==> config.mk <==
export PLATFORM = ihp-sg13g2
export DESIGN_NAME = ff_layer_engine
export DESIGN_NICKNAME = d
export VERILOG_FILES = /design/src/rtl/ff_nn_pkg.sv /design/src/rtl/ff_weight_ram.sv /design/src/rtl/ff_layer_engine.sv
export SDC_FILE = /design/constraint.sdc
export NUM_CORES = 1
export LEC_CHECK = 0
export BUFFER_PORTS_ARGS = -buffer_cell sg13g2_buf_2
export CAP_MARGIN = 20
export CORE_AREA = 24 24 201 222
export CTS_BUF_LIST = sg13g2_buf_8
export DETAILED_ROUTE_END_ITERATION = 8
export DIE_AREA = 0 0 225 246
export MAX_ROUTING_LAYER = Metal4
export SLEW_MARGIN = 0
export SYNTH_ARGS = -nofsm -noshare
export SYNTH_HDL_FRONTEND = slang
export SYNTH_SLANG_ARGS = --single-unit
==> constraint.sdc <==
create_clock -name CLK -period 2.7 [get_ports CLK]
set_clock_uncertainty 0.2 [all_clocks]
set_input_delay 0.54 -clock CLK [delete_from_list [all_inputs] [get_ports CLK]]
set_output_delay 0.54 -clock CLK [all_outputs]
set_load 0.02 [all_outputs]
==> src/rtl/ff_nn_pkg.sv <==
// Shared types and sizing helpers for the feed-forward layer engine.
package ff_nn_pkg;

  typedef enum logic [2:0] {
    S_IDLE,
    S_FETCH,
    S_LOAD,
    S_ACCUM,
    S_STORE,
    S_DONE
  } state_t;

  // Wide enough for a bias plus N_IN weights, all at the most negative value.
  function automatic int acc_width(input int w_bits, input int n_in);
    return w_bits + $clog2(n_in + 1);
  endfunction

  // Field 0 is the bias, field k+1 is the weight of input k.
  function automatic int field_lo(input int field, input int w_bits);
    return field * w_bits;
  endfunction

  function automatic int addr_width(input int depth);
    return (depth > 1) ? $clog2(depth) : 1;
  endfunction

endpackage

==> src/rtl/ff_weight_ram.sv <==
// Single-port-write weight store with a registered read address (1-cycle read latency).
module ff_weight_ram
  import ff_nn_pkg::*;
#(
  parameter int WIDTH = 8,
  parameter int DEPTH = 2,
  localparam int AW = addr_width(DEPTH)
) (
  input  logic             clk,
  input  logic             we,
  input  logic [AW-1:0]    waddr,
  input  logic [WIDTH-1:0] wdata,
  input  logic [AW-1:0]    raddr,
  output logic [WIDTH-1:0] rdata
);

  logic [WIDTH-1:0] mem [DEPTH];
  logic [AW-1:0]    raddr_q;

  always_ff @(posedge clk) begin
    if (we) mem[waddr] <= wdata;
    raddr_q <= raddr;
  end

  assign rdata = mem[raddr_q];

endmodule

==> src/rtl/ff_layer_engine.sv <==
// Sequential single-layer evaluator: one neuron at a time, one input per cycle,
// step activation on bias plus the weights of the active inputs.
module ff_layer_engine
  import ff_nn_pkg::*;
#(
  parameter int N_IN   = 4,
  parameter int N_OUT  = 2,
  parameter int W_BITS = 8,
  localparam int AW     = addr_width(N_OUT),
  localparam int WORD_W = (N_IN + 1) * W_BITS
) (
  input  logic              CLK,
  input  logic              RST,
  input  logic [N_IN-1:0]   x,
  input  logic              start,
  output logic              busy,
  output logic              done,
  output logic [N_OUT-1:0]  y,
  input  logic              we,
  input  logic [AW-1:0]     waddr,
  input  logic [WORD_W-1:0] wdata,
  output logic              wr_err
);

  localparam int ACC_W = acc_width(W_BITS, N_IN);
  localparam int IW    = addr_width(N_IN);
  localparam logic [IW-1:0] I_LAST = IW'(N_IN - 1);
  localparam logic [AW-1:0] J_LAST = AW'(N_OUT - 1);

  state_t state, next_state;

  logic [N_IN-1:0]   x_lat;
  logic [AW-1:0]     j;
  logic [IW-1:0]     i;
  logic [ACC_W-1:0]  acc;
  logic [WORD_W-1:0] word_q;
  logic [WORD_W-1:0] rdata;
  logic [N_OUT-1:0]  y_work;
  logic [N_OUT-1:0]  y_work_next;
  logic [W_BITS-1:0] sel_w;
  logic              sel_x;
  logic [ACC_W-1:0]  bias_ext;
  logic [ACC_W-1:0]  w_ext;
  logic              accept;
  logic              ram_we;

  // A start held through DONE is taken directly, so back-to-back runs need no idle cycle.
  assign accept = start && ((state == S_IDLE) || (state == S_DONE));
  assign ram_we = we && !busy && ({1'b0, waddr} < (AW + 1)'(N_OUT));

  ff_weight_ram #(
    .WIDTH (WORD_W),
    .DEPTH (N_OUT)
  ) u_ram (
    .clk   (CLK),
    .we    (ram_we),
    .waddr (waddr),
    .wdata (wdata),
    .raddr (j),
    .rdata (rdata)
  );

  always_ff @(posedge CLK) begin
    if (RST) state <= S_IDLE;
    else     state <= next_state;
  end

  always_comb begin
    next_state = state;
    case (state)
      S_IDLE:  if (start) next_state = S_FETCH;
      S_FETCH: next_state = S_LOAD;
      S_LOAD:  next_state = S_ACCUM;
      S_ACCUM: if (i == I_LAST) next_state = S_STORE;
      S_STORE: next_state = (j == J_LAST) ? S_DONE : S_FETCH;
      S_DONE:  next_state = start ? S_FETCH : S_IDLE;
      default: next_state = S_IDLE;
    endcase
  end

  always_comb begin
    busy = (state != S_IDLE);
    done = (state == S_DONE);
  end

  always_comb begin
    sel_w = '0;
    sel_x = 1'b0;
    for (int k = 0; k < N_IN; k++) begin
      if (i == IW'(k)) begin
        sel_w = word_q[field_lo(k + 1, W_BITS) +: W_BITS];
        sel_x = x_lat[k];
      end
    end
  end

  assign bias_ext = {{(ACC_W - W_BITS){rdata[W_BITS-1]}}, rdata[W_BITS-1:0]};
  assign w_ext    = {{(ACC_W - W_BITS){sel_w[W_BITS-1]}}, sel_w};

  always_comb begin
    y_work_next = y_work;
    for (int k = 0; k < N_OUT; k++) begin
      if (j == AW'(k)) y_work_next[k] = ~acc[ACC_W-1];
    end
  end

  // The word register holds no control state, so it is left out of reset.
  always_ff @(posedge CLK) begin
    if (state == S_LOAD) word_q <= rdata;
  end

  always_ff @(posedge CLK) begin
    if (RST) begin
      x_lat  <= '0;
      j      <= '0;
      i      <= '0;
      acc    <= '0;
      y_work <= '0;
      y      <= '0;
      wr_err <= 1'b0;
    end else begin
      wr_err <= we && busy;
      if (accept) begin
        x_lat <= x;
        j     <= '0;
      end
      case (state)
        S_LOAD: begin
          acc <= bias_ext;
          i   <= '0;
        end
        S_ACCUM: begin
          if (sel_x) acc <= acc + w_ext;
          i <= i + 1'b1;
        end
        S_STORE: begin
          y_work <= y_work_next;
          if (j == J_LAST) y <= y_work_next;
          else             j <= j + 1'b1;
        end
        default: ;
      endcase
    end
  end

endmodule

==> ihp-sg13g2_excerpts/config.mk <==
# Excerpt of ihp-sg13g2/config.mk
# The design's config.mk overrides what is set with ?=.
export DONT_USE_CELLS += \
sg13g2_lgcp_1 \
sg13g2_sighold \
sg13g2_slgcp_1 \
sg13g2_dfrbp_2
export IO_PLACER_V ?= Metal2
export IO_PLACER_H ?= Metal3
export CORE_MARGIN ?= 17.5
export PLACE_DENSITY ?= 0.65
export MIN_ROUTING_LAYER    ?= Metal2
export MAX_ROUTING_LAYER    ?= Metal5
==> ihp-sg13g2_excerpts/tech.lef <==
# Excerpt of ihp-sg13g2/lef/sg13g2_tech.lef
LAYER Metal2
  TYPE ROUTING ;
  DIRECTION VERTICAL ;
  PITCH 0.48 ;
  WIDTH 0.20 ;
END Metal2
LAYER Metal3
  TYPE ROUTING ;
  DIRECTION HORIZONTAL ;
  PITCH 0.42 ;
  WIDTH 0.20 ;
END Metal3
LAYER Metal4
  TYPE ROUTING ;
  DIRECTION VERTICAL ;
  PITCH 0.48 ;
  WIDTH 0.20 ;
END Metal4
LAYER Metal5
  TYPE ROUTING ;
  DIRECTION HORIZONTAL ;
  PITCH 0.42 ;
  WIDTH 0.20 ;
END Metal5
# Excerpt of ihp-sg13g2/lef/sg13g2_stdcell.lef
SITE CoreSite
  CLASS CORE ;
  SIZE 0.48 BY 3.78 ;
END CoreSite
==> ihp-sg13g2_excerpts/setRC.tcl <==
# Excerpt of ihp-sg13g2/setRC.tcl
# Resistance in kohm and capacitance in pF, per um of wire. Final timing uses extracted values instead.
set_layer_rc -layer Metal2 -resistance 2.53519E-03 -capacitance 1.69121E-04
set_layer_rc -layer Metal3 -resistance 1.54329E-03 -capacitance 1.82832E-04
set_layer_rc -layer Metal4 -resistance 6.31424E-04 -capacitance 1.66454E-04
set_layer_rc -layer Metal5 -resistance 6.84051E-04 -capacitance 8.57431E-05
set_wire_rc -signal -resistance 2.07259E-03 -capacitance 1.73072E-04
set_wire_rc -clock -resistance 2.48603E-03 -capacitance 1.44812E-04
==> ihp-sg13g2_excerpts/cells.lib <==
/* Excerpt of the cell library that the flow read, with its values unchanged. It holds, for a
   selection of cell families, the type with the most instances after synthesis. Some cells of the
   worst setup path after synthesis are included. Delay tables are given for some arcs of that path.
   Where several tables fit an arc's edges, the slowest sets its delay; tables that set no delay on
   this path are left out. Further tables are examples, with their first few index points only.
   Everything else is left out. */
/* ihp-sg13g2/lib/sg13g2_stdcell_typ_1p20V_25C.lib */
library (sg13g2_stdcell_typ_1p20V_25C) {
  delay_model : table_lookup;
  capacitive_load_unit (1,pf);
  leakage_power_unit : "1pW";
  time_unit : "1ns";
  voltage_unit : "1V";
  input_threshold_pct_fall : 50;
  input_threshold_pct_rise : 50;
  nom_temperature : 25;
  nom_voltage : 1.2;
  output_threshold_pct_fall : 50;
  output_threshold_pct_rise : 50;
  slew_lower_threshold_pct_fall : 20;
  slew_lower_threshold_pct_rise : 20;
  slew_upper_threshold_pct_fall : 80;
  slew_upper_threshold_pct_rise : 80;
  operating_conditions (sg13g2_stdcell_typ_1p20V_25C) {
    process : 1;
    temperature : 25;
    voltage : 1.2;
  }
  lu_table_template (TIMING_DELAY_7x7ds1) {
    variable_1 : input_net_transition;
    variable_2 : total_output_net_capacitance;
  }
  power_lut_template (passive_POWER_7x1ds1) {
    variable_1 : input_transition_time;
  }
  cell (sg13g2_a21oi_1) {
    area : 9.072;
    cell_leakage_power : 114.477;
    pin (Y) {
      direction : "output";
      function : "!((A1*A2)+B1)";
    }
    pin (A1) {
      direction : "input";
      capacitance : 0.00301392;
      rise_capacitance : 0.00298592;
      fall_capacitance : 0.00304192;
    }
    pin (A2) {
      direction : "input";
      capacitance : 0.00304949;
      rise_capacitance : 0.00309582;
      fall_capacitance : 0.00300316;
    }
    pin (B1) {
      direction : "input";
      capacitance : 0.00287829;
      rise_capacitance : 0.0029488;
      fall_capacitance : 0.00280779;
    }
  }
  cell (sg13g2_buf_1) {
    area : 7.2576;
    cell_leakage_power : 110.317;
    pin (X) {
      direction : "output";
      function : "A";
    }
    pin (A) {
      direction : "input";
      capacitance : 0.00226339;
      rise_capacitance : 0.00229273;
      fall_capacitance : 0.00223405;
    }
  }
  cell (sg13g2_buf_16) {
    area : 45.36;
    pin (X) {
      direction : "output";
      function : "A";
      timing () {
        related_pin : "A";
        timing_sense : positive_unate;
        timing_type : combinational;
        cell_fall (TIMING_DELAY_7x7ds1) {
          index_1 ("0.0186, 0.0966, 0.174, 0.3294, 0.6408, 1.263, 2.5074");
          index_2 ("0.001, 0.3744, 0.624, 1.0368, 1.728, 2.88, 4.8");
          values ( \
            "0.0631229, 0.12956, 0.165312, 0.223308, 0.320019, 0.480939, 0.749005", \
            "0.100157, 0.167888, 0.203552, 0.261638, 0.358405, 0.519348, 0.78702", \
            "0.124746, 0.194519, 0.230303, 0.288416, 0.385101, 0.546034, 0.813954", \
            "0.160312, 0.234926, 0.270804, 0.328902, 0.425571, 0.586231, 0.854067", \
            "0.208986, 0.292811, 0.329244, 0.386726, 0.482565, 0.643289, 0.910704", \
            "0.26891, 0.367907, 0.406347, 0.464199, 0.560185, 0.719694, 0.985989", \
            "0.346639, 0.465055, 0.50836, 0.569306, 0.66554, 0.826143, 1.0922" \
          );
        }
      }
    }
    pin (A) {
      direction : "input";
      capacitance : 0.0170499;
      rise_capacitance : 0.0173358;
      fall_capacitance : 0.016764;
    }
  }
  cell (sg13g2_dfrbpq_1) {
    area : 48.9888;
    cell_leakage_power : 510.516;
    pin (Q) {
      direction : "output";
      function : "IQ";
    }
    pin (CLK) {
      direction : "input";
      capacitance : 0.00276968;
      rise_capacitance : 0.00296935;
      fall_capacitance : 0.00253673;
      internal_power () {
        rise_power (passive_POWER_7x1ds1) {
          index_1 ("0.0186, 0.0966");
          values ( \
            "0.0110468, 0.0106605" \
          );
        }
      }
    }
    pin (D) {
      direction : "input";
      capacitance : 0.00141962;
      rise_capacitance : 0.00140953;
      fall_capacitance : 0.00142972;
    }
    pin (RESET_B) {
      direction : "input";
      capacitance : 0.00508666;
      rise_capacitance : 0.00509659;
      fall_capacitance : 0.00507838;
    }
    ff (IQ,IQN) {
      clear : "RESET_B'";
      clocked_on : "CLK";
      next_state : "D";
    }
  }
  cell (sg13g2_mux2_1) {
    area : 18.144;
    cell_leakage_power : 246.339;
    pin (X) {
      direction : "output";
      function : "(!S*A0)+(S*A1)";
    }
    pin (A0) {
      direction : "input";
      capacitance : 0.00278055;
      rise_capacitance : 0.00282301;
      fall_capacitance : 0.00273808;
    }
    pin (A1) {
      direction : "input";
      capacitance : 0.00288461;
      rise_capacitance : 0.0029269;
      fall_capacitance : 0.00284232;
    }
    pin (S) {
      direction : "input";
      capacitance : 0.00505031;
      rise_capacitance : 0.00509659;
      fall_capacitance : 0.00500403;
    }
  }
  cell (sg13g2_mux2_2) {
    area : 19.9584;
    pin (X) {
      direction : "output";
      function : "(!S*A0)+(S*A1)";
      timing () {
        related_pin : "S";
        timing_sense : negative_unate;
        timing_type : combinational;
        when : "(A0 * !A1)";
        cell_fall (TIMING_DELAY_7x7ds1) {
          index_1 ("0.0186, 0.0966, 0.174, 0.3294, 0.6408, 1.263, 2.5074");
          index_2 ("0.001, 0.0468, 0.078, 0.1296, 0.216, 0.36, 0.6");
          values ( \
            "0.15996, 0.238554, 0.27659, 0.335951, 0.43254, 0.592519, 0.858846", \
            "0.193317, 0.272163, 0.310003, 0.369416, 0.466192, 0.626262, 0.892759", \
            "0.214624, 0.293276, 0.331283, 0.390525, 0.48729, 0.647503, 0.913652", \
            "0.245266, 0.323874, 0.36169, 0.42102, 0.517797, 0.677954, 0.944068", \
            "0.28999, 0.36845, 0.406695, 0.465923, 0.56268, 0.722743, 0.98889", \
            "0.352524, 0.431608, 0.469421, 0.528779, 0.62552, 0.785975, 1.05203", \
            "0.437078, 0.517357, 0.555379, 0.61486, 0.71183, 0.872073, 1.13843" \
          );
        }
      }
    }
    pin (A0) {
      direction : "input";
      capacitance : 0.00277208;
      rise_capacitance : 0.00281155;
      fall_capacitance : 0.0027326;
    }
    pin (A1) {
      direction : "input";
      capacitance : 0.00287527;
      rise_capacitance : 0.00291488;
      fall_capacitance : 0.00283566;
    }
    pin (S) {
      direction : "input";
      capacitance : 0.00504218;
      rise_capacitance : 0.0050886;
      fall_capacitance : 0.00499575;
    }
  }
  cell (sg13g2_nor2_1) {
    area : 7.2576;
    cell_leakage_power : 82.9235;
    pin (Y) {
      direction : "output";
      function : "!(A+B)";
    }
    pin (A) {
      direction : "input";
      capacitance : 0.00304068;
      rise_capacitance : 0.00301218;
      fall_capacitance : 0.00306918;
    }
    pin (B) {
      direction : "input";
      capacitance : 0.00291906;
      rise_capacitance : 0.00299277;
      fall_capacitance : 0.00284534;
    }
  }
  cell (sg13g2_nor4_2) {
    area : 21.7728;
    pin (Y) {
      direction : "output";
      function : "!(A+B+C+D)";
      timing () {
        related_pin : "A";
        timing_sense : negative_unate;
        timing_type : combinational;
        cell_rise (TIMING_DELAY_7x7ds1) {
          index_1 ("0.0186, 0.0966, 0.174, 0.3294, 0.6408, 1.263, 2.5074");
          index_2 ("0.001, 0.0468, 0.078, 0.1296, 0.216, 0.36, 0.6");
          values ( \
            "0.111204, 0.386114, 0.570494, 0.875226, 1.38517, 2.23498, 3.65122", \
            "0.13666, 0.41212, 0.597162, 0.9026, 1.41326, 2.26325, 3.67965", \
            "0.153314, 0.431654, 0.616906, 0.92241, 1.43355, 2.28362, 3.69974", \
            "0.175937, 0.465974, 0.651832, 0.95763, 1.47227, 2.31937, 3.73643", \
            "0.202236, 0.523651, 0.715443, 1.02435, 1.53574, 2.3867, 3.80406", \
            "0.226634, 0.61119, 0.819002, 1.14323, 1.66535, 2.51877, 3.93516", \
            "0.251214, 0.738489, 0.981652, 1.3404, 1.89618, 2.77534, 4.20275" \
          );
        }
      }
    }
    pin (A) {
      direction : "input";
      capacitance : 0.00575888;
      rise_capacitance : 0.00569235;
      fall_capacitance : 0.0058254;
    }
    pin (B) {
      direction : "input";
      capacitance : 0.00571716;
      rise_capacitance : 0.00569981;
      fall_capacitance : 0.0057345;
    }
    pin (C) {
      direction : "input";
      capacitance : 0.00567206;
      rise_capacitance : 0.00570015;
      fall_capacitance : 0.00564397;
    }
    pin (D) {
      direction : "input";
      capacitance : 0.00553397;
      rise_capacitance : 0.00571868;
      fall_capacitance : 0.00534926;
    }
  }
}
* Word level (Yosys, flattened, before mapping)
Memory sizes are Yosys's and may differ from the RTL's. A register that Yosys moved wholly into a read port is not among the register bits.
Cells that the tools add are included.
** Word-level totals
- Bits in writable memories :: 80
- Memories kept :: 1
- Register bits :: 66
- Bits of input ports :: 49
** Operators by class
- Mux-type cells :: 23
- Add/sub/neg operators :: 3
- Reduce and logical (&&, ||, !) cells :: 12
- Equal/unequal tests :: 11
- Bitwise logic cells :: 1
** Memories
- u_ram.mem :: depth 2, width 40, read ports 1, clocked after memory_dff 1, wr ports 1, RTL line ff_weight_ram.sv:17 : logic [WIDTH-1:0] mem [DEPTH];
** Operators by type and width (number)
- $mux W8 :: 4
- $pmux W11 S2 :: 1
- $pmux W3 S6 :: 1
- $mux W1 :: 12
- $add A11 B11 Y11 :: 1
- $mux W11 :: 1
- $mux W3 :: 3
- $eq A3 B2 Y1 const B :: 2
- $eq A3 B3 Y1 const B :: 2
- $ne A2 B2 Y1 const B :: 3
- $reduce_and A2 Y1 :: 3
- $eq A2 B2 Y1 const B :: 2
- $pmux W2 S2 :: 1
- $eq A3 B1 Y1 const B :: 1
- $logic_and A1 B1 Y1 :: 3
- $logic_not A3 Y1 :: 1
- $reduce_bool A3 Y1 :: 1
- $add A2 B1 Y2 const B :: 1
- $eq A2 B1 Y1 const B :: 1
- $logic_not A2 Y1 :: 1
- $reduce_bool A2 Y1 :: 1
- $add A1 B1 Y1 const B :: 1
- $logic_not A1 Y1 :: 1
- $logic_or A1 B1 Y1 :: 1
- $not A1 Y1 :: 1

* Longest topological paths before layout
- Depth in word-level cells :: 8
- Depth in mapped cells :: 10
- Gate-level depth less buffers :: 8

* Cells and area by module
Synthesis repeated with hierarchy kept, for this count alone.
** Unflattened totals
- Cells, all modules :: 530
- Area, all modules :: 12337.8 µm²
** By module, submodules not included
- ff_weight_ram :: times used 1, area an instance 6579.0 µm², seq. area each 3968.1 µm², cells each 218
- ff_layer_engine :: times used 1, area an instance 5758.8 µm², seq. area each 2792.4 µm², cells each 312

* Worst setup path after synthesis
OpenSTA, ideal clock, no wires.
- Kind :: reg2reg
- From :: reg i[0]
- To :: reg acc[9]
- Path slack :: 846 ps
- Stages on the path, launching flop included :: 10
- Buffers on the path :: 1
- Data arrival time :: 1528 ps
- Cell sequence :: dfrbpq_1 -> buf_16 -> mux4_1 -> a21oi_1 -> a221oi_1 -> a221oi_1 -> nor4_2 -> mux2_2 -> mux2_1 -> o21ai_1
** On the way
- Longest elaborated chain between the ends :: 8
** RTL lines
- start: declaration :: RTL line ff_layer_engine.sv:34 : logic [IW-1:0] i;
- start signal: assignment :: RTL line ff_layer_engine.sv:134 : i <= i + 1'b1;
- $logic_not A2 Y1 :: RTL line ff_layer_engine.sv:90 : if (i == IW'(k)) begin
- $mux W8 (4 in series) :: RTL line ff_layer_engine.sv:90
- $add A11 B11 Y11 :: RTL line ff_layer_engine.sv:133 : if (sel_x) acc <= acc + w_ext;
- $mux W11 :: RTL line ff_layer_engine.sv:133
- $pmux W11 S2 :: RTL line ff_layer_engine.sv:127 : case (state)
- end signal: assignment :: RTL line ff_layer_engine.sv:129 : acc <= bias_ext;
- end signal: assignment :: RTL line ff_layer_engine.sv:133
- end: declaration :: RTL line ff_layer_engine.sv:35 : logic [ACC_W-1:0] acc;
Several ways; a longest one is shown, not always the timed one. The select of a mux whose other input is x is not followed.
A chain may end at the register's enable or synchronous reset.

* Worst setup path in the final report
- From :: reg i[0]
- To :: reg acc[10]
The elaborated chain is that of the path after synthesis.

* Use of the excerpt's cells after synthesis
** Instances and area
- dfrbpq_1 :: number 138, total area 6760.5 µm²
- a21oi_1 :: number 89, total area 807.4 µm²
- mux2_1 :: number 87, total area 1578.5 µm²
- nor2_1 :: number 52, total area 377.4 µm²
- buf_1 :: number 36, total area 261.3 µm²
- mux2_2 :: number 3, total area 59.9 µm²
- buf_16 :: number 1, total area 45.4 µm²
- nor4_2 :: number 1, total area 21.8 µm²
- other types (24) :: number 180, total area 1995.8 µm²
- total :: number 587, total area 11907.8 µm²

* Slew, load and delay along the worst setup path after synthesis
OpenSTA, ideal clock, no wires.
** Launch
- Kind :: reg2reg
- Launch clock arrival :: 0.0000 ns
** Arcs
- dfrbpq_1 :: pins CLK -> Q, edge in and out rise -> fall, slew at the input 0.0000 ns, fanout 1, output load 0.0168 pF, arc delay 0.1839 ns
- buf_16 :: pins A -> X, edge in and out fall -> fall, slew at the input 0.0597 ns, fanout 5, output load 0.0351 pF, arc delay 0.0888 ns
- mux4_1 :: pins S0 -> X, edge in and out fall -> rise, slew at the input 0.0239 ns, fanout 5, output load 0.0180 pF, arc delay 0.2395 ns
- a21oi_1 :: pins A2 -> Y, edge in and out rise -> fall, slew at the input 0.0923 ns, fanout 1, output load 0.0029 pF, arc delay 0.0798 ns
- a221oi_1 :: pins B1 -> Y, edge in and out fall -> rise, slew at the input 0.0489 ns, fanout 2, output load 0.0059 pF, arc delay 0.1502 ns
- a221oi_1 :: pins A1 -> Y, edge in and out rise -> fall, slew at the input 0.1438 ns, fanout 1, output load 0.0058 pF, arc delay 0.1270 ns
- nor4_2 :: pins A -> Y, edge in and out fall -> rise, slew at the input 0.1013 ns, fanout 4, output load 0.0209 pF, arc delay 0.2576 ns
- mux2_2 :: pins S -> X, edge in and out rise -> fall, slew at the input 0.2346 ns, fanout 1, output load 0.0050 pF, arc delay 0.2334 ns
- mux2_1 :: pins S -> X, edge in and out fall -> rise, slew at the input 0.0399 ns, fanout 1, output load 0.0033 pF, arc delay 0.1318 ns
- o21ai_1 :: pins B1 -> Y, edge in and out rise -> fall, slew at the input 0.0331 ns, fanout 1, output load 0.0014 pF, arc delay 0.0363 ns
** At the end point
- Data arrival time :: 1.5281 ns
- Data required time :: 2.3743 ns
- Path slack :: 0.8462 ns

==> impl_summary.log <==
INFO  metric wire_per_inst = 24.2 um
INFO  metric total_via_count_in_the_routed_design = approximately 4,600
INFO  metric die-height = between 200 and 250 um
INFO  metric final_cell_area = around 15,000 um2
INFO  metric num_io_pins = 54
INFO  metric antennaDiodeCount = 0
INFO  metric final-max-slew-violation-count = 0
INFO  metric place.gp.congestion = about 0.6
INFO  metric cts_root_buf = sg13g2_buf_8
INFO  metric grt_pass1_vias = 4,968
INFO  metric crit_path_max_fanout = 8
INFO  metric finalHoldViolCount = 0
INFO  metric multiInputGateArea = approximately 4700 um2
INFO  metric place_hpwl = 15,500 um
INFO  metric most_crowded_layer_gr = Metal2
INFO  metric fp.dieW = around 230 um
INFO  metric final.setup.tns = 0 ns
INFO  metric syn_to_final_growth = 22.5%
INFO  metric wire_length_of_the_first_global_routing_pass = between 30,000 and 40,000 um
INFO  metric htree_num_levels = 5
INFO  metric ys_warn_count = 1
INFO  metric power_leakage = between 1000 and 1500 nW
INFO  metric totalWireLength = approximately 20,000 um
INFO  metric report.final.setup_viol = 0
INFO  metric fp.dieArea = ~55,000 um2
INFO  metric hold_path.class = register to register
INFO  metric crit_type = register to register
INFO  metric syn_inst = slightly below 600
INFO  metric cp_slowest_cell = sg13g2_a221oi_1
INFO  metric post_cts.resized_instances = 0
INFO  metric fmaxAchievable = 436 MHz
INFO  metric dr_wl_metal4 = between 400 and 500 um
INFO  metric placed_cell_area = about 13,000 um2
INFO  metric num_rows = 51
INFO  metric tritoncts = done
INFO  metric worst_margin_pin_slew = around 0.53 ns
INFO  metric syn_area = ~12,000 um2
INFO  metric critPathMaxStageDelay = 0.44 ns
INFO  metric cp_cell_sequence = buf_1, mux4_1, a221oi_1, and3_1, nor4_2, mux2_2, mux2_1, o21ai_1
INFO  metric timing.critical_path.arrival = around 2.3 ns
INFO  metric cts-buffers-inserted = 49
INFO  metric outcome = finished with violations
INFO  metric vias_per_cell = approximately 5.4
INFO  metric floorplan.initialDensity = a little over a third
INFO  metric postCtsSetupRepairBufs = 0
INFO  metric cap_violations = 0
INFO  metric drt-metal2-wl = 11,300 um
INFO  metric io_buffers = 53
INFO  metric grt.metal4_usage = 0%
INFO  metric grt_setup_unrepaired = false
INFO  metric finalHoldWorstSlack = roughly 0.062 ns
INFO  metric setup.worst_path.end_class = register
INFO  metric setup.worst_path.start_class = register
INFO  metric final_core_utilization = 42.8%
INFO  metric grtUsagemetal3 = 7.81%
INFO  metric remaining_drc_errors = 0
INFO  metric final_critical_path_share_of_the_clock_period = a little over four fifths
INFO  metric hold_buffers = 0
INFO  metric synthesis.area_per_instance = between 20 and 25 um2
INFO  metric synthDistinctLibCells = 32
INFO  metric floorplan_core_area = approximately 34,000 um2
INFO  metric post-route-min-period = ~2.3 ns
INFO  metric antenna_found_initial = 0
INFO  metric ctsLongestPathBuffers = 3
INFO  metric synth-seq-cells = ~140
INFO  metric starting_drc_count_in_detailed_routing = between 200 and 250
INFO  metric ff_latch_area = approximately 6800 um2
INFO  metric layout.nets = just under 900
INFO  metric final.fill_count = approximately 2,000
INFO  metric cts_sinks = 138
INFO  metric postRouteAntennaNets = 0
INFO  metric grt_max_degree = 17
INFO  metric grt.total_usage = 7.04%
INFO  metric most_used_flip_flop_cell_after_synthesis = sg13g2_dfrbpq_1
INFO  metric grt-ovfl-total = 0
INFO  metric clock_latency = 0.30 ns
INFO  metric vdd_ir_drop_max = about 4 mV
INFO  metric floorplan.tapcells = 0
INFO  metric routed-wl-metal3 = 8740 um
INFO  metric final_layout_size_suffix_gt1_share = around 13%
INFO  metric worst_slew_margin_rel = 78.8%
INFO  metric max_fanout_violation_count = 1
INFO  metric power_density = 432 nW/um2
INFO  metric firstDrtPassIters = 4
INFO  metric synth-seq-area-share = 56.8%
INFO  metric worst-endpoint-required = around 2.7 ns
INFO  metric global_route.usage.metal2 = a little over an eighth
INFO  metric clk_pin_slew = ~0.03 ns
INFO  metric failed_checks = fanout limit
## logic make-up (layout without fill, tap and decap cells)
group,Yosys count,after routing,synth area share [%]
xor gates and xnor gates,8,8,0.975
AOI/OAI and AO/OA,124,124,9.96
muxes,99,99,16.6
buffers and inverters,55,175,3.79
and+or+nand+nor,162,162,11.8
other,1,138,0.0609
DFF,138,138,56.8
## metal layers
layer,vias up,share of wire [%]
Metal1,2552,-
Metal2,1940,55
Metal3,69,43
Metal4,0,2.0
Metal5,-,0
## critical path: cells and delay by family (launching register included)
family          cells  cell delay, ns
flops               1            0.36
buf+inv             1            0.26
compound gates      2            0.48
simple gates        2            0.31
mux                 3            0.54
## synthesized netlist by cell type, types with 8 or more instances
| master | instances | area [um2] |
|---|---|---|
| sg13g2_a21oi_1 | 89 | 807 |
| sg13g2_a221oi_1 | 10 | 145 |
| sg13g2_buf_1 | 36 | 261 |
| sg13g2_dfrbpq_1 | 138 | 6760 |
| sg13g2_inv_1 | 13 | 70.8 |
| sg13g2_mux2_1 | 87 | 1580 |
| sg13g2_mux4_1 | 9 | 343 |
| sg13g2_nand2_1 | 21 | 152 |
| sg13g2_nand3_1 | 9 | 81.6 |
| sg13g2_nor2_1 | 52 | 377 |
| sg13g2_nor2b_1 | 38 | 345 |
| sg13g2_nor3_1 | 8 | 72.6 |
| sg13g2_o21ai_1 | 22 | 200 |
| sg13g2_xnor2_1 | 8 | 116 |
## state kept, by name (all words and copies together), names as in the netlist, named ones only
register,cells
wr_err,1
i,2
y,2
word_q,32
y_work,1
state,3
j,1
u_ram.mem,80
x_lat,4
acc,11
## layout make-up
cell class	instances	area share [%]
timing repair buffer	103	5.84
sequential	138	46.4
tie	138	6.87
clock inverter	10	0.373
inverter	13	0.485
multi-input combinational	393	32.2
clock buffer	49	7.93
## where the power goes
| part | switching [W] | total [W] | internal (W) |
|---|---|---|---|
| clock network | 0.000669 | 0.00201 | 0.00134 |
| registers | 0.000185 | 0.00354 | 0.00336 |
| logic | 0.000338 | 0.000755 | 0.000417 |
## worst paths after layout
check             from        to  slack, ns  depth (start not counted)
setup / recovery  i[0]   acc[10]       0.41                          8
hold / removal       j  register       0.06                          0
setup reg to reg  i[0]   acc[10]       0.41                          8
hold reg to reg      j  register       0.06                          0
## per-stage QoR
stage	cells	power, W	worst slack, ns
floorplan	724	0.00410	0.846
global placement	785	0.00430	0.517
detailed placement	785	0.00432	0.459
CTS	844	0.00635	0.442
global route	844	0.00657	0.328
finish	844	0.00631	0.407
## layout by cell type (no fill, tap or decap), types with 22 or more instances in the layout
master	count
sg13g2_buf_8	49
sg13g2_buf_1	46
sg13g2_mux2_1	87
sg13g2_buf_2	57
sg13g2_dfrbpq_1	138
sg13g2_tiehi	138
sg13g2_o21ai_1	22
sg13g2_inv_1	23
sg13g2_nor2b_1	38
sg13g2_a21oi_1	89
sg13g2_nor2_1	52
Power figures use the tool's default switching activity.
